==> src/rtl/pcie_turnoff_init.sv <==
// Initiator side of the PCIe turn-off handshake: drain, notify, wait for ack/timeout, power off.
// Optional macro PCIE_TURNOFF_ACK_FILTER_EN requires 4 consecutive low ack samples in WAIT_ACK.
module pcie_turnoff_init #(
  parameter int unsigned PEND_W     = 4,
  parameter int unsigned TMO_W      = 16,
  parameter int unsigned TMO_CYCLES = 50000
) (
  input  logic              clk,
  input  logic              rst,
  input  logic              pwr_down_req_i,
  input  logic              pwr_up_req_i,
  input  logic              req_sent_i,
  input  logic              compl_rcv_i,
  input  logic              cfg_turnoff_ok_n_i,
  output logic              cfg_to_turnoff_n_o,
  output logic              req_block_o,
  output logic              pwr_off_o,
  output logic              busy_o,
  output logic              tmo_err_o,
  output logic [PEND_W-1:0] pend_cnt_o
);

  typedef enum logic [2:0] {
    S_IDLE, S_DRAIN, S_NOTIFY, S_WAIT_ACK, S_OFF
  } state_e;

  localparam logic [TMO_W-1:0]  TMO_LAST = TMO_W'(TMO_CYCLES - 1);
  localparam logic [PEND_W-1:0] PEND_MAX = '1;

  state_e              state_q, state_d;
  logic [TMO_W-1:0]    tmo_q, tmo_d;
  logic [PEND_W-1:0]   pend_q, pend_d;
  logic                err_q, err_d;
  logic                to_n_q, blk_q, off_q, busy_q;
  logic                ack_qual_c;

`ifdef PCIE_TURNOFF_ACK_FILTER_EN
  logic [1:0] filt_q, filt_d;

  // Count consecutive low ack samples; only counts inside WAIT_ACK
  always_comb begin
    filt_d = 2'd0;
    if (state_q == S_WAIT_ACK && !cfg_turnoff_ok_n_i) begin
      filt_d = (filt_q == 2'd3) ? filt_q : filt_q + 2'd1;
    end
  end

  assign ack_qual_c = !cfg_turnoff_ok_n_i && (filt_q == 2'd3);

  always_ff @(posedge clk or posedge rst) begin
    if (rst) filt_q <= 2'd0;
    else     filt_q <= filt_d;
  end
`else
  assign ack_qual_c = !cfg_turnoff_ok_n_i;
`endif

  // Saturating outstanding-request counter, active in every state
  always_comb begin
    pend_d = pend_q;
    if (req_sent_i && !compl_rcv_i && pend_q != PEND_MAX) begin
      pend_d = pend_q + PEND_W'(1);
    end else if (compl_rcv_i && !req_sent_i && pend_q != '0) begin
      pend_d = pend_q - PEND_W'(1);
    end
  end

  always_comb begin
    state_d = state_q;
    tmo_d   = tmo_q;
    err_d   = err_q;
    unique case (state_q)
      S_IDLE: begin
        if (pwr_down_req_i) begin
          state_d = S_DRAIN;
          err_d   = 1'b0;
          tmo_d   = '0;
        end
      end
      S_DRAIN: begin
        if (pwr_up_req_i) begin
          state_d = S_IDLE;
        end else if (pend_q == '0) begin
          state_d = S_NOTIFY;
        end else if (tmo_q == TMO_LAST) begin
          state_d = S_NOTIFY;
          err_d   = 1'b1;
        end else begin
          tmo_d = tmo_q + TMO_W'(1);
        end
      end
      S_NOTIFY: begin
        state_d = S_WAIT_ACK;
        tmo_d   = '0;
      end
      S_WAIT_ACK: begin
        if (pwr_up_req_i) begin
          state_d = S_IDLE;
        end else if (ack_qual_c) begin
          state_d = S_OFF;
        end else if (tmo_q == TMO_LAST) begin
          state_d = S_OFF;
          err_d   = 1'b1;
        end else begin
          tmo_d = tmo_q + TMO_W'(1);
        end
      end
      S_OFF: begin
        if (pwr_up_req_i) state_d = S_IDLE;
      end
      default: state_d = S_IDLE;
    endcase
  end

  // Outputs are registered, decoded from the next state so they track state_q
  always_ff @(posedge clk or posedge rst) begin
    if (rst) begin
      state_q <= S_IDLE;
      tmo_q   <= '0;
      pend_q  <= '0;
      err_q   <= 1'b0;
      to_n_q  <= 1'b1;
      blk_q   <= 1'b0;
      off_q   <= 1'b0;
      busy_q  <= 1'b0;
    end else begin
      state_q <= state_d;
      tmo_q   <= tmo_d;
      pend_q  <= pend_d;
      err_q   <= err_d;
      to_n_q  <= !(state_d == S_NOTIFY || state_d == S_WAIT_ACK);
      blk_q   <= (state_d != S_IDLE);
      off_q   <= (state_d == S_OFF);
      busy_q  <= (state_d != S_IDLE);
    end
  end

  assign cfg_to_turnoff_n_o = to_n_q;
  assign req_block_o        = blk_q;
  assign pwr_off_o          = off_q;
  assign busy_o             = busy_q;
  assign tmo_err_o          = err_q;
  assign pend_cnt_o         = pend_q;

endmodule

==> config.mk <==
export PLATFORM = asap7
export DESIGN_NAME = pcie_turnoff_init
export DESIGN_NICKNAME = d
export VERILOG_FILES = /design/src/rtl/pcie_turnoff_init.sv
export SDC_FILE = /design/constraint.sdc
export NUM_CORES = 1
export LEC_CHECK = 0
export BUFFER_PORTS_ARGS = -buffer_cell BUFx2_ASAP7_75t_R
export CAP_MARGIN = 10
export CORE_AREA = 2 2 9.2 9.4
export CORNER = TC
export CTS_CLUSTER_DIAMETER = 10
export DETAILED_ROUTE_END_ITERATION = 8
export DIE_AREA = 0 0 11.2 11.4
export MAX_ROUTING_LAYER = M5
export PLACE_DENSITY = 0.69
export SLEW_MARGIN = 20
export SYNTH_ARGS = -nofsm -noshare
export SYNTH_HDL_FRONTEND = slang
export SYNTH_SLANG_ARGS = --single-unit
==> constraint.sdc <==
# times in ps, capacitances in fF
create_clock -name clk -period 900 [get_ports clk]
set_input_delay 135 -clock clk [delete_from_list [all_inputs] [get_ports clk]]
set_output_delay 135 -clock clk [all_outputs]
set_load 2 [all_outputs]
Word-level counts from Yosys, hierarchy flattened. Cells that the tools add are included.

$add $sub $neg: 3. Multipliers: 0. Divide/modulo/power cells: 0. $lt $le $gt $ge: 0. Equality and inequality tests: 14. Shifts and indexed selects: 0. Mux-type cells: 25. Bitwise operators: 0. Reduce and logical (&&, ||, !) cells: 17.

Operators with widths (count): $mux 16 (6); $pmux 16 s4 (1); $mux 3 (8); $add 16x1->16 const B (1); $eq 16x16->1 const B (1); $pmux 3 s5 (1); $eq 3x2->1 const B (4); $reduce_and 6->1 (2); $ne 2x2->1 const B (5); $mux 4 (2); $reduce_bool 4->1 (2); $eq 3x3->1 const B (2); $mux 1 (6); $reduce_bool 3->1 (2); $add 4x1->4 const B (1); $logic_and 1x1->1 (4); $logic_not 4->1 (1); $ne 4x4->1 const B (1); $sub 4x1->4 const B (1); $eq 3x1->1 const B (1); $logic_not 1->1 (3); $logic_not 3->1 (1); $pmux 1 s3 (1); $reduce_bool 2->1 (1); $logic_or 1x1->1 (1).

Register bits after elaboration: 27. Bits in latches: 0. Memory bits (writable): 0. ROM bits: 0. Bits of input ports: 7. Output and inout port bits: 9. Memories: 0.

Depth between registers and ports, before layout. Gate-level depths: netlist of the first run.

Word-level depth: 8. Mapped depth: 9. Depth with buffers taken out: 9.

Worst setup path before layout of the first run. No wires, ideal clock.

Path kind: input to register. From: input compl_rcv_i. To: register pend_q[3], in the netlist pend_cnt_o[3]. Setup time: 8.6 ps. Data arrival time: 331.6 ps. Data required time: 891.4 ps. Slack: 559.8 ps. Stages on the path: 9. Cell sequence: INVx1 NAND3x1 FAx1 INVx1 FAx1 INVx1 OR2x2 OA21x2 XNOR2x2.

Longest elaborated chain between the ends: 4.

RTL lines: from (decl) (RTL line 13) `input logic compl_rcv_i,`; $logic_not 1->1 (RTL line 61) `if (req_sent_i && !compl_rcv_i && pend_q != PEND_MAX) begin`; $logic_and 1x1->1 (2 in series) (RTL line 61); $mux 4 or $reduce_bool 2->1 (tied branches); to (signal assigned) (RTL line 129) `pend_q <= pend_d;`; to (decl) (RTL line 32) `logic [PEND_W-1:0] pend_q, pend_d;`.

Several ways; a longest one is shown, not always the timed one. A chain may end at the register's enable or synchronous reset.

Worst setup path after layout of the first run.
From: register tmo_q[1]. To: register tmo_q[15].

Longest elaborated chain between the ends: 5.

RTL lines: from (decl) (RTL line 31) `logic [TMO_W-1:0] tmo_q, tmo_d;`; from (signal assigned) (RTL line 128) `tmo_q <= tmo_d;`; $add 16x1->16 or $eq 16x16->1 (tied branches); $mux 16 (*) (RTL line 85, 101); $mux 16, on equally long branches (RTL line 99, 83); $mux 16, on equally long branches (RTL line 97, 81); $pmux 16 s4 (*) (RTL line 72) `unique case (state_q)`.

Every way passes the cells marked *; elsewhere a longest branch is shown, timed or not. The select of a mux whose other input is x is not followed.

==> results of run 1 <==
[final timing paths]
path                                       to  slack (ps)
setup / recovery                    tmo_q[15]         564
hold / removal                      tmo_err_o          59
setup reg to reg                    tmo_q[15]         564
hold reg to reg                     tmo_err_o          59
max in group asynchronous  cfg_to_turnoff_n_o         679
min in group asynchronous           pwr_off_o         135
[power by group through the flow]
stage          Sequential [mW]  Clock (mW)  Combinational, mW
2_1_floorplan           0.0418           0             0.0601
3_3_place_gp            0.0433           0             0.0678
3_5_place_dp            0.0434           0             0.0682
4_1_cts                 0.0425      0.0181             0.0685
5_1_grt                 0.0431      0.0190             0.0720
6_report                0.0426      0.0175             0.0682
[flip-flops by register name (all words and copies together) (netlist names)]
signal              flops
tmo_q                  16
cfg_to_turnoff_n_o      1
busy_o                  1
state_q                 2
tmo_err_o               1
pend_cnt_o              4
pwr_off_o               1
[cell type report]
type / instances / area, um^2 / area share
inverter: 32 / 1.40 / 0.0498
tap: 52 / 1.52 / 0.0539
sequential: 26 / 9.86 / 0.350
tie: 26 / 1.14 / 0.0404
clock buffer: 4 / 0.394 / 0.0140
multi-input combinational: 118 / 12.7 / 0.453
timing repair buffer: 15 / 1.09 / 0.0389
[cells by family (layout without fill, tap and decap cells)]
group / count (synthesis) / in the layout / synth area share
flip-flops: 26 / 26 / 0.398
AO/OA/AOI/OAI: 37 / 37 / 0.170
XOR/XNOR: 2 / 2 / 0.0130
buffers and inverters: 40 / 51 / 0.0860
other: 1 / 26 / 0.00177
AND/OR/NAND/NOR: 77 / 77 / 0.314
adder cells (fa/ha/maj): 2 / 2 / 0.0165
[synthesized netlist by cell type (2+ instances only)]
cell type / n / area share
OR4x1: 12 / 0.049
AOI21x1: 3 / 0.014
AO21x1: 9 / 0.032
AND5x1: 5 / 0.024
NOR3x1: 2 / 0.013
FAx1: 2 / 0.016
BUFx6f: 2 / 0.012
OR5x1: 5 / 0.024
INVx1: 32 / 0.057
AO32x1: 2 / 0.0094
XNOR2x2: 2 / 0.013
NAND2x1: 8 / 0.028
OR2x2: 3 / 0.011
DFFASRHQNx1: 26 / 0.40
OA21x2: 9 / 0.037
BUFx2: 6 / 0.018
NAND3x1: 2 / 0.013
AND2x2: 6 / 0.021
OR3x1: 12 / 0.042
AND4x1: 6 / 0.025
AO22x1: 6 / 0.032
AND3x1: 3 / 0.011
NOR2x1: 12 / 0.042
OAI21x1: 4 / 0.019
[critical path, delay by kind of cell (launching register included)]
| family | cells | cell delay (ps) |
|---|---|---|
| AOI/OAI and AO/OA | 1 | 10 |
| and+or+nand+nor | 4 | 228 |
| DFF | 1 | 78 |
[layer usage]
metal	wire length [um]	vias up	share of wire
M1	-	692	-
M2	198	998	0.42
M3	231	72	0.49
M4	25	14	0.053
M5	17	0	0.036
M6	0	0	0
M7	0	-	0
==> results.sh, run 1 <==
export IMPL_setup_viol=0
export IMPL_path_class="flop to flop"
export IMPL_routed_wl_um=473
export IMPL_cap_violations=0
export IMPL_synth_main_ff_cell="DFFASRHQNx1"
export IMPL_cts_resized_gates=0
export IMPL_dieArea_um2=128
export IMPL_cts_htree_levels=1
export IMPL_nNetsFinal=231
export IMPL_worst_pin_slew_ps=232
export IMPL_use_m2=0.109
export IMPL_r2r_cells=5
export IMPL_wl_per_cell_um=1.73
export IMPL_diodes=0
export IMPL_fin_hold_ws_ps=59.4
export IMPL_final_common_cell="INVx1"
export IMPL_ys_ff_latch=26
export IMPL_rows=26
export IMPL_root_buffer="BUFx2"
export IMPL_vias_per_cell=6.51
export IMPL_ir_drop_v=0.000928
export IMPL_insertion_delay_ps=52
export IMPL_cp_max_fo=12
export IMPL_pre_cts_slack_ps=532
export IMPL_synth_distinct_cells=30
export IMPL_netlist_instances=185
export IMPL_crit_start="tmo_q[1]"
export IMPL_intPower_uw=71.7
export IMPL_rsz0062_at_grt="false"
export IMPL_hold_violations=0
export IMPL_power_share_clock=0.136
export IMPL_netlist_area_um2=24.8
export IMPL_setup_tns_ps=0
export IMPL_synth_seq_area_share=0.398
export IMPL_layout_drive_gt1_share=0.190
export IMPL_grtUsagem3=0.0855
export IMPL_hold_class="flop to flop"
export IMPL_grt_max_degree=27
export IMPL_worstPathRequired_ps=933
export IMPL_setup_ws_ps=564
export IMPL_fp_dieH_um=11.4
export IMPL_whs_path_depth=1
export IMPL_fill_cells=273
export IMPL_switchingPower_uw=56.5
export IMPL_yosysWarnings=1
export IMPL_max_freq_ghz=2.98
export IMPL_dp_cells=269
export IMPL_cts_sinks=26
export IMPL_status="finished, final reports clean"
export IMPL_layout_common_cells="INVx1 (32), DFFASRHQNx1 (26), TIEHIx1 (26)"
export IMPL_dpl_instance_area_um2=27.7
export IMPL_min_period_ps=336
export IMPL_crit_path_start_kind="flop"
export IMPL_busiest_layer="M2"
export IMPL_grt_overflow=0
export IMPL_cts_tree="done"
export IMPL_slew_headroom=0.276
export IMPL_clockBufferDepth=2
export IMPL_min_period_over_period=0.373
export IMPL_clk_pin_slew_ps=42
export IMPL_die_w_um=11.2
export IMPL_ctsHoldBuffers=0
export IMPL_end_kind="flop"
export IMPL_io_buffers=15
export IMPL_numCtsBuffers=3
export IMPL_start_util=0.495
export IMPL_gp_congestion=0.599
export IMPL_async_flop_share=1.00
export IMPL_total_power_uw=128
export IMPL_dr_total_vias=1776
export IMPL_dpl_hpwl_um=346
export IMPL_grt_use_m4=0.00883
export IMPL_cp_arrival_ps=369
export IMPL_coreArea_um2=50.0
export IMPL_syn_area_per_cell_um2=0.134
export IMPL_fin_cells=273
export IMPL_final_area_um2=28.1
export IMPL_drt_iter0_markers=65
export IMPL_postRouteAntennaNets=0
export IMPL_ios=16
export IMPL_power_frac_seq=0.332
export IMPL_drc_errors=0
export IMPL_grt_pass1_vias=1649
export IMPL_grt_pass1_wl_um=769
export IMPL_first_pass_iters=3
export IMPL_finish_utilization=0.562
export IMPL_drv_slew=0
export IMPL_power_leakage_nw=17.8
export IMPL_cts_setup_buffers=0
export IMPL_powerDensity_nw_per_um2=4560
export IMPL_area_growth_pct=13.6
export IMPL_slowest_delay_ps=78
export IMPL_grt_use_total=0.0591
export IMPL_cp_slowest_cell="DFFASRHQNx1"
export IMPL_hold_start="tmo_err_o"
export IMPL_pwr_share_comb=0.532
export IMPL_p_sw_frac=0.441
export IMPL_crit_top_cell="OR4x1"
export IMPL_fin_worst_skew_ps=5.59
export IMPL_crit_path_cell_trace="OR4x1, OR3x1, OR4x1, OR4x1, OAI21x1"
export IMPL_r2r_start="tmo_q[1]"
Note: power is estimated with default switching activity, not from simulation.
==> inputs of run 2 (changes only) <==
- ABC_AREA: unset -> 1
- CORE_AREA: 2 2 9.2 9.4 -> 2 2 9.5 9.7
- DIE_AREA: 0 0 11.2 11.4 -> 0 0 11.5 11.7
- PLACE_DENSITY: 0.69 -> 0.68
- clock period: 900 -> 350 ps (I/O delays scaled with it)
==> run 2 against run 1 <==
Effect of this change:
- hold slack worse by 39 ps
- clock-buffer cell count did not move
- final cell count grew 1.8%
- via count decreased by 11%
- routed wire length is 14% lower
- sequential power grew 130%
- core utilization up 0.30 points
==> results.sh, run 2 <==
export IMPL_grt_pass1_wl_um=672
export IMPL_final_area_um2=30.5
export IMPL_drv_slew=0
export IMPL_dr_total_vias=1576
export IMPL_cts_tree="done"
export IMPL_wl_per_cell_um=1.46
export IMPL_dpl_instance_area_um2=30.1
export IMPL_layout_drive_gt1_share=0.317
export IMPL_postRouteAntennaNets=0
export IMPL_synthTopCellsByArea="DFFASRHQNx1 (37%), XOR2x2 (6.0%), NAND2x1 (5.5%), NOR2x1 (4.9%), NOR2x2 (3.8%)"
export IMPL_cp_slowest_cell="DFFASRHQNx1"
export IMPL_ios=16
export IMPL_fin_worst_skew_ps=5.46
export IMPL_routed_wl_um=405
export IMPL_worst_pin_slew_ps=139
export IMPL_coreArea_um2=53.9
export IMPL_cts_sinks=26
export IMPL_path_class="flop to flop"
export IMPL_rows=27
export IMPL_root_buffer="BUFx2"
export IMPL_hold_violations=0
export IMPL_yosysMostFrequentCell="DFFASRHQNx1"
export IMPL_setup_viol=0
export IMPL_diodes=0
export IMPL_powerDensity_nw_per_um2=10800
export IMPL_worstPathRequired_ps=391
export IMPL_switchingPower_uw=155
export IMPL_synth_seq_area_share=0.367
export IMPL_cts_setup_buffers=0
export IMPL_synth_top_cell_by_area="DFFASRHQNx1"
export IMPL_ys_ff_latch=26
export IMPL_hold_class="primary input to flop"
export IMPL_first_pass_iters=2
export IMPL_gp_congestion=0.572
export IMPL_cts_htree_levels=1
export IMPL_layout_common_cells="DFFASRHQNx1 (26), TIEHIx1 (26), INVx1 (23)"
export IMPL_largest_reg_flops=16
export IMPL_vias_per_cell=5.67
export IMPL_power_leakage_nw=20.4
export IMPL_fin_hold_ws_ps=20.7
export IMPL_grt_pass1_vias=1423
export IMPL_insertion_delay_ps=51
export IMPL_netlist_area_um2=26.8
export IMPL_slew_headroom=0.566
export IMPL_grt_overflow=0
export IMPL_slowest_delay_ps=68
export IMPL_cts_resized_gates=0
export IMPL_async_flop_share=1.00
export IMPL_die_w_um=11.5
export IMPL_power_frac_seq=0.295
export IMPL_syn_area_per_cell_um2=0.148
export IMPL_multi_input_area_um2=14.4
export IMPL_synthTopCellsByCount="DFFASRHQNx1 (26), INVx1 (23), NAND2x1 (17), NOR2x1 (15), XOR2x2 (10)"
export IMPL_nNetsFinal=234
export IMPL_synth_distinct_cells=35
export IMPL_yosysTopAreaCellShare=0.367
export IMPL_fill_cells=296
export IMPL_regMostFlops="tmo_q"
export IMPL_cap_violations=0
export IMPL_io_buffers=15
export IMPL_p_sw_frac=0.469
export IMPL_crit_family="simple AND/OR/NAND/NOR gates"
export IMPL_setup_ws_ps=40.7
export IMPL_finish_utilization=0.565
export IMPL_fp_dieH_um=11.7
export IMPL_rsz0062_at_grt="false"
export IMPL_min_period_over_period=0.884
export IMPL_drt_iter0_markers=26
export IMPL_dpl_hpwl_um=329
export IMPL_power_share_clock=0.138
export IMPL_cp_max_fo=4
export IMPL_grt_use_total=0.0494
export IMPL_synth_main_ff_cell="DFFASRHQNx1"
export IMPL_netlist_instances=181
export IMPL_yosysWarnings=1
export IMPL_min_period_ps=309
export IMPL_numCtsBuffers=3
export IMPL_crit_top_cell="INVx1"
export IMPL_start_util=0.498
export IMPL_register_area_um2=9.86
export IMPL_setup_tns_ps=0
export IMPL_crit_path_start_kind="flop"
export IMPL_max_freq_ghz=3.23
export IMPL_crit_path_cell_trace="INVx1, AND4x1, OR3x1, FAx1, INVx1, FAx1, INVx1, NOR2x1, NOR2x1, XOR2x2"
export IMPL_dieArea_um2=135
export IMPL_status="finished, final reports clean"
export IMPL_area_growth_pct=13.5
export IMPL_crit_buf_inv=3
export IMPL_grt_max_degree=17
export IMPL_pre_cts_slack_ps=44.1
export IMPL_clk_pin_slew_ps=45
export IMPL_end_kind="flop"
export IMPL_intPower_uw=175
export IMPL_pwr_share_comb=0.567
export IMPL_ctsHoldBuffers=0
export IMPL_clockBufferDepth=2
export IMPL_drc_errors=0
export IMPL_ir_drop_v=0.00247
export IMPL_cp_arrival_ps=351
[run 2: cell count changes after synthesis, moves of 7 or more]
| cell | delta |
|---|---|
| OR4x1 | -12 |
| NAND2x1 | +9 |
| XOR2x2 | +10 |
| OR3x1 | -8 |
| NOR2x2 | +7 |
| INVx1 | -9 |
[run 2: cell families (layout without fill, tap and decap cells)]
group | count (synthesis) | count (layout) | synth area share
simple gates | 71 | 71 | 0.310
compound gates | 31 | 31 | 0.134
fa+ha+maj | 2 | 2 | 0.0152
buf+inv | 37 | 55 | 0.0951
xor+xnor | 13 | 13 | 0.0777
other cells | 1 | 26 | 0.00163
flops | 26 | 26 | 0.367
[run 2: layer usage]
layer	GRT usage	part of all wire	up-vias	wire (um)
M7	-	0	-	0
M6	-	0	0	0
M5	0.0110	0.027	0	11
M4	0.0143	0.064	12	26
M3	0.0739	0.49	50	199
M2	0.0855	0.41	892	168
M1	-	-	622	-
[run 2: final cells by class]
cell class / instances / share of cell area
Clock buffer: 4 / 0.0129
Inverter: 31 / 0.0522
Tie cell: 26 / 0.0373
Tap cell: 54 / 0.0517
Timing Repair Buffer: 20 / 0.0502
Sequential cell: 26 / 0.323
Multi-Input combinational cell: 117 / 0.472
[run 2: power groups by stage]
stage	Sequential, mW	Clock [mW]	Combinational, mW
after floorplan	0.0993	0	0.175
final	0.0972	0.0454	0.187
after global placement	0.100	0	0.188
after global routing	0.0983	0.0490	0.195
after detailed placement	0.0999	0	0.188
after CTS	0.0974	0.0462	0.189
[run 2: stage by stage]
| stage | power [mW] | std cells |
|---|---|---|
| 6_report | 0.329 | 278 |
| 4_1_cts | 0.332 | 278 |
| 3_5_place_dp | 0.288 | 274 |
| 5_1_grt | 0.343 | 278 |
| 3_3_place_gp | 0.288 | 274 |
| 2_1_floorplan | 0.274 | 206 |
[run 2: worst paths after layout]
check / start / endpoint / slack [ps] / cells past startpoint
min: pwr_up_req_i / pwr_off_o / 21 / 3
max reg2reg: pend_cnt_o[0] / pend_cnt_o[3] / 41 / 10
max: pend_cnt_o[0] / pend_cnt_o[3] / 41 / 10
max in group asynchronous: rst / tmo_q[1] / 241 / 3
min reg2reg: tmo_q[14] / tmo_q[14] / 60 / 1
min in group asynchronous: rst / pwr_off_o / 26 / 2
[run 2: worst reg2reg max path: cells and delay by family (launching register included)]
family                   cells  stage delay [ps]
XOR/XNOR                     1               33
AND/OR/NAND/NOR              4               85
buffers and inverters        3               59
adder cells (fa/ha/maj)      2               55
flip-flops                   1               68
==> inputs of run 3 (changes only) <==
- ABC_AREA: 1 -> unset
- CORE_AREA: 2 2 9.5 9.7 -> 2 2 9.2 9.4
- DIE_AREA: 0 0 11.5 11.7 -> 0 0 11.2 11.4
- PLACE_DENSITY: 0.68 -> 0.69
- SLEW_MARGIN: 20 -> unset
==> run 3 against run 2 <==
Effect of this change:
- clock power is 26% lower
- total power shrank 3.8%
- routed wire length up 12%
- critical path type unchanged
- largest cell class unchanged
- highest routed layer unchanged
==> results.sh, run 3 (synthesis results as in run 1) <==
export IMPL_fill_cells=317
export IMPL_largest_reg_flops=16
export IMPL_fin_worst_skew_ps=5.93
export IMPL_root_buffer="BUFx2"
export IMPL_max_freq_ghz=3.12
export IMPL_worst_pin_slew_ps=115
export IMPL_min_period_over_period=0.916
export IMPL_first_pass_iters=3
export IMPL_dr_total_vias=1812
export IMPL_dp_cells=273
export IMPL_drt_iter0_markers=62
export IMPL_wl_per_cell_um=1.64
export IMPL_crit_path_start_kind="flop"
export IMPL_cts_tree="done"
export IMPL_drv_slew=0
export IMPL_ctsHoldBuffers=0
export IMPL_regMostFlops="tmo_q"
export IMPL_dpl_instance_area_um2=28.1
export IMPL_crit_family="simple AND/OR/NAND/NOR gates"
export IMPL_area_growth_pct=14.3
export IMPL_io_buffers=15
export IMPL_fp_dieH_um=11.4
export IMPL_layout_common_cells="INVx1 (32), DFFASRHQNx1 (26), TIEHIx1 (26)"
export IMPL_worstPathRequired_ps=387
export IMPL_ios=16
export IMPL_grt_pass1_wl_um=754
export IMPL_crit_buf_inv=2
export IMPL_grt_pass1_vias=1607
export IMPL_powerDensity_nw_per_um2=11200
export IMPL_clockBufferDepth=2
export IMPL_cts_sinks=26
export IMPL_die_w_um=11.2
export IMPL_status="finished, final reports clean"
export IMPL_rsz0062_at_grt="false"
export IMPL_final_common_cell="INVx1"
export IMPL_hold_class="primary input to asynchronous set/reset pin"
export IMPL_rows=26
export IMPL_crit_path_cell_trace="OR4x1, NAND3x1, FAx1, INVx1, FAx1, INVx1, OR2x2, OA21x2, XNOR2x2"
export IMPL_path_class="flop to flop"
export IMPL_power_leakage_nw=18.3
export IMPL_numCtsBuffers=3
export IMPL_fin_cells=276
export IMPL_drc_errors=0
export IMPL_gp_congestion=0.611
export IMPL_postRouteAntennaNets=0
export IMPL_diodes=0
export IMPL_start_util=0.495
export IMPL_cts_setup_buffers=0
export IMPL_grt_max_degree=15
export IMPL_cp_max_fo=4
export IMPL_cap_violations=0
export IMPL_routed_wl_um=453
export IMPL_hold_violations=0
export IMPL_slew_headroom=0.641
export IMPL_layout_drive_gt1_share=0.201
export IMPL_clk_pin_slew_ps=42
export IMPL_coreArea_um2=50.0
export IMPL_cp_slowest_cell="DFFASRHQNx1"
export IMPL_setup_tns_ps=0
export IMPL_nNetsFinal=235
export IMPL_grt_overflow=0
export IMPL_insertion_delay_ps=50
export IMPL_cts_resized_gates=0
export IMPL_cts_htree_levels=1
export IMPL_dieArea_um2=128
export IMPL_r2r_slack_ps=30
export IMPL_dpl_hpwl_um=352
export IMPL_ir_drop_v=0.00263
export IMPL_final_area_um2=28.3
export IMPL_cp_arrival_ps=358
export IMPL_grt_use_total=0.0566
export IMPL_setup_viol=0
export IMPL_min_period_ps=320
export IMPL_slowest_delay_ps=78
export IMPL_end_kind="flop"
export IMPL_vias_per_cell=6.57
export IMPL_fin_hold_ws_ps=19.8
run 3: changes by cell type in the layout (fill, tap and decap cells not counted), sizes merged, moves of 5 or more:
cell / delta
OR4: +12
XOR2: -10
OR3: +8
AND5: +5
NOR2: -10
NAND2: -14
NOR3: -5
OR5: +5
run 3: routing by layer:
layer / global-route usage / wire length (um) / up-vias
M7: - / 0 / -
M5: 0.0110 / 12 / 0
M1: - / - / 699
M6: - / 0 / 0
M3: 0.0848 / 223 / 71
M2: 0.107 / 192 / 1027
M4: 0.00788 / 25 / 15
run 3: worst register-to-register path: cells and delay by family, from the launching register on:
family	cells	stage delay (ps)
AO/OA/AOI/OAI	1	21
XOR/XNOR	1	22
adder cells (fa/ha/maj)	2	52
buffers and inverters	2	34
flip-flops	1	78
AND/OR/NAND/NOR	3	102
run 3: path summary, 6_finish.rpt:
path / cells after the start / end / startpoint
worst min-delay path: 2 / tmo_q[4] / rst
worst max-delay path: 9 / pend_cnt_o[3] / pend_cnt_o[0]
min in group clk: 3 / pwr_off_o / pwr_up_req_i
worst min register to register: 1 / tmo_err_o / tmo_err_o
worst max register to register: 9 / pend_cnt_o[3] / pend_cnt_o[0]
max in group asynchronous: 3 / tmo_q[1] / rst
run 3: final cells by class:
cell class,count,area [um^2],share of cell area
timing repair buffer,19,1.44,0.0510
clock buffer,3,0.219,0.00773
inverter,32,1.40,0.0495
tie,26,1.14,0.0402
multi-input combinational,118,12.7,0.450
sequential,26,9.86,0.348
tap,52,1.52,0.0536
run 3: metrics by stage:
stage,setup WS (ps),utilization,total power [mW]
after floorplan,40.5,-,0.262
after global placement,37.0,0.561,0.286
after detailed placement,31.3,0.561,0.286
after CTS,29.1,0.566,0.319
after global routing,16.2,0.566,0.332
final,29.5,0.566,0.317
run 3: where the power goes:
group | switching (mW) | internal [mW] | leakage, nW | total [mW]
Combinational | 0.0989 | 0.0757 | 14.0 | 0.175
Sequential | 0.0181 | 0.0905 | 4.05 | 0.109
Clock | 0.0245 | 0.00902 | 0.205 | 0.0336
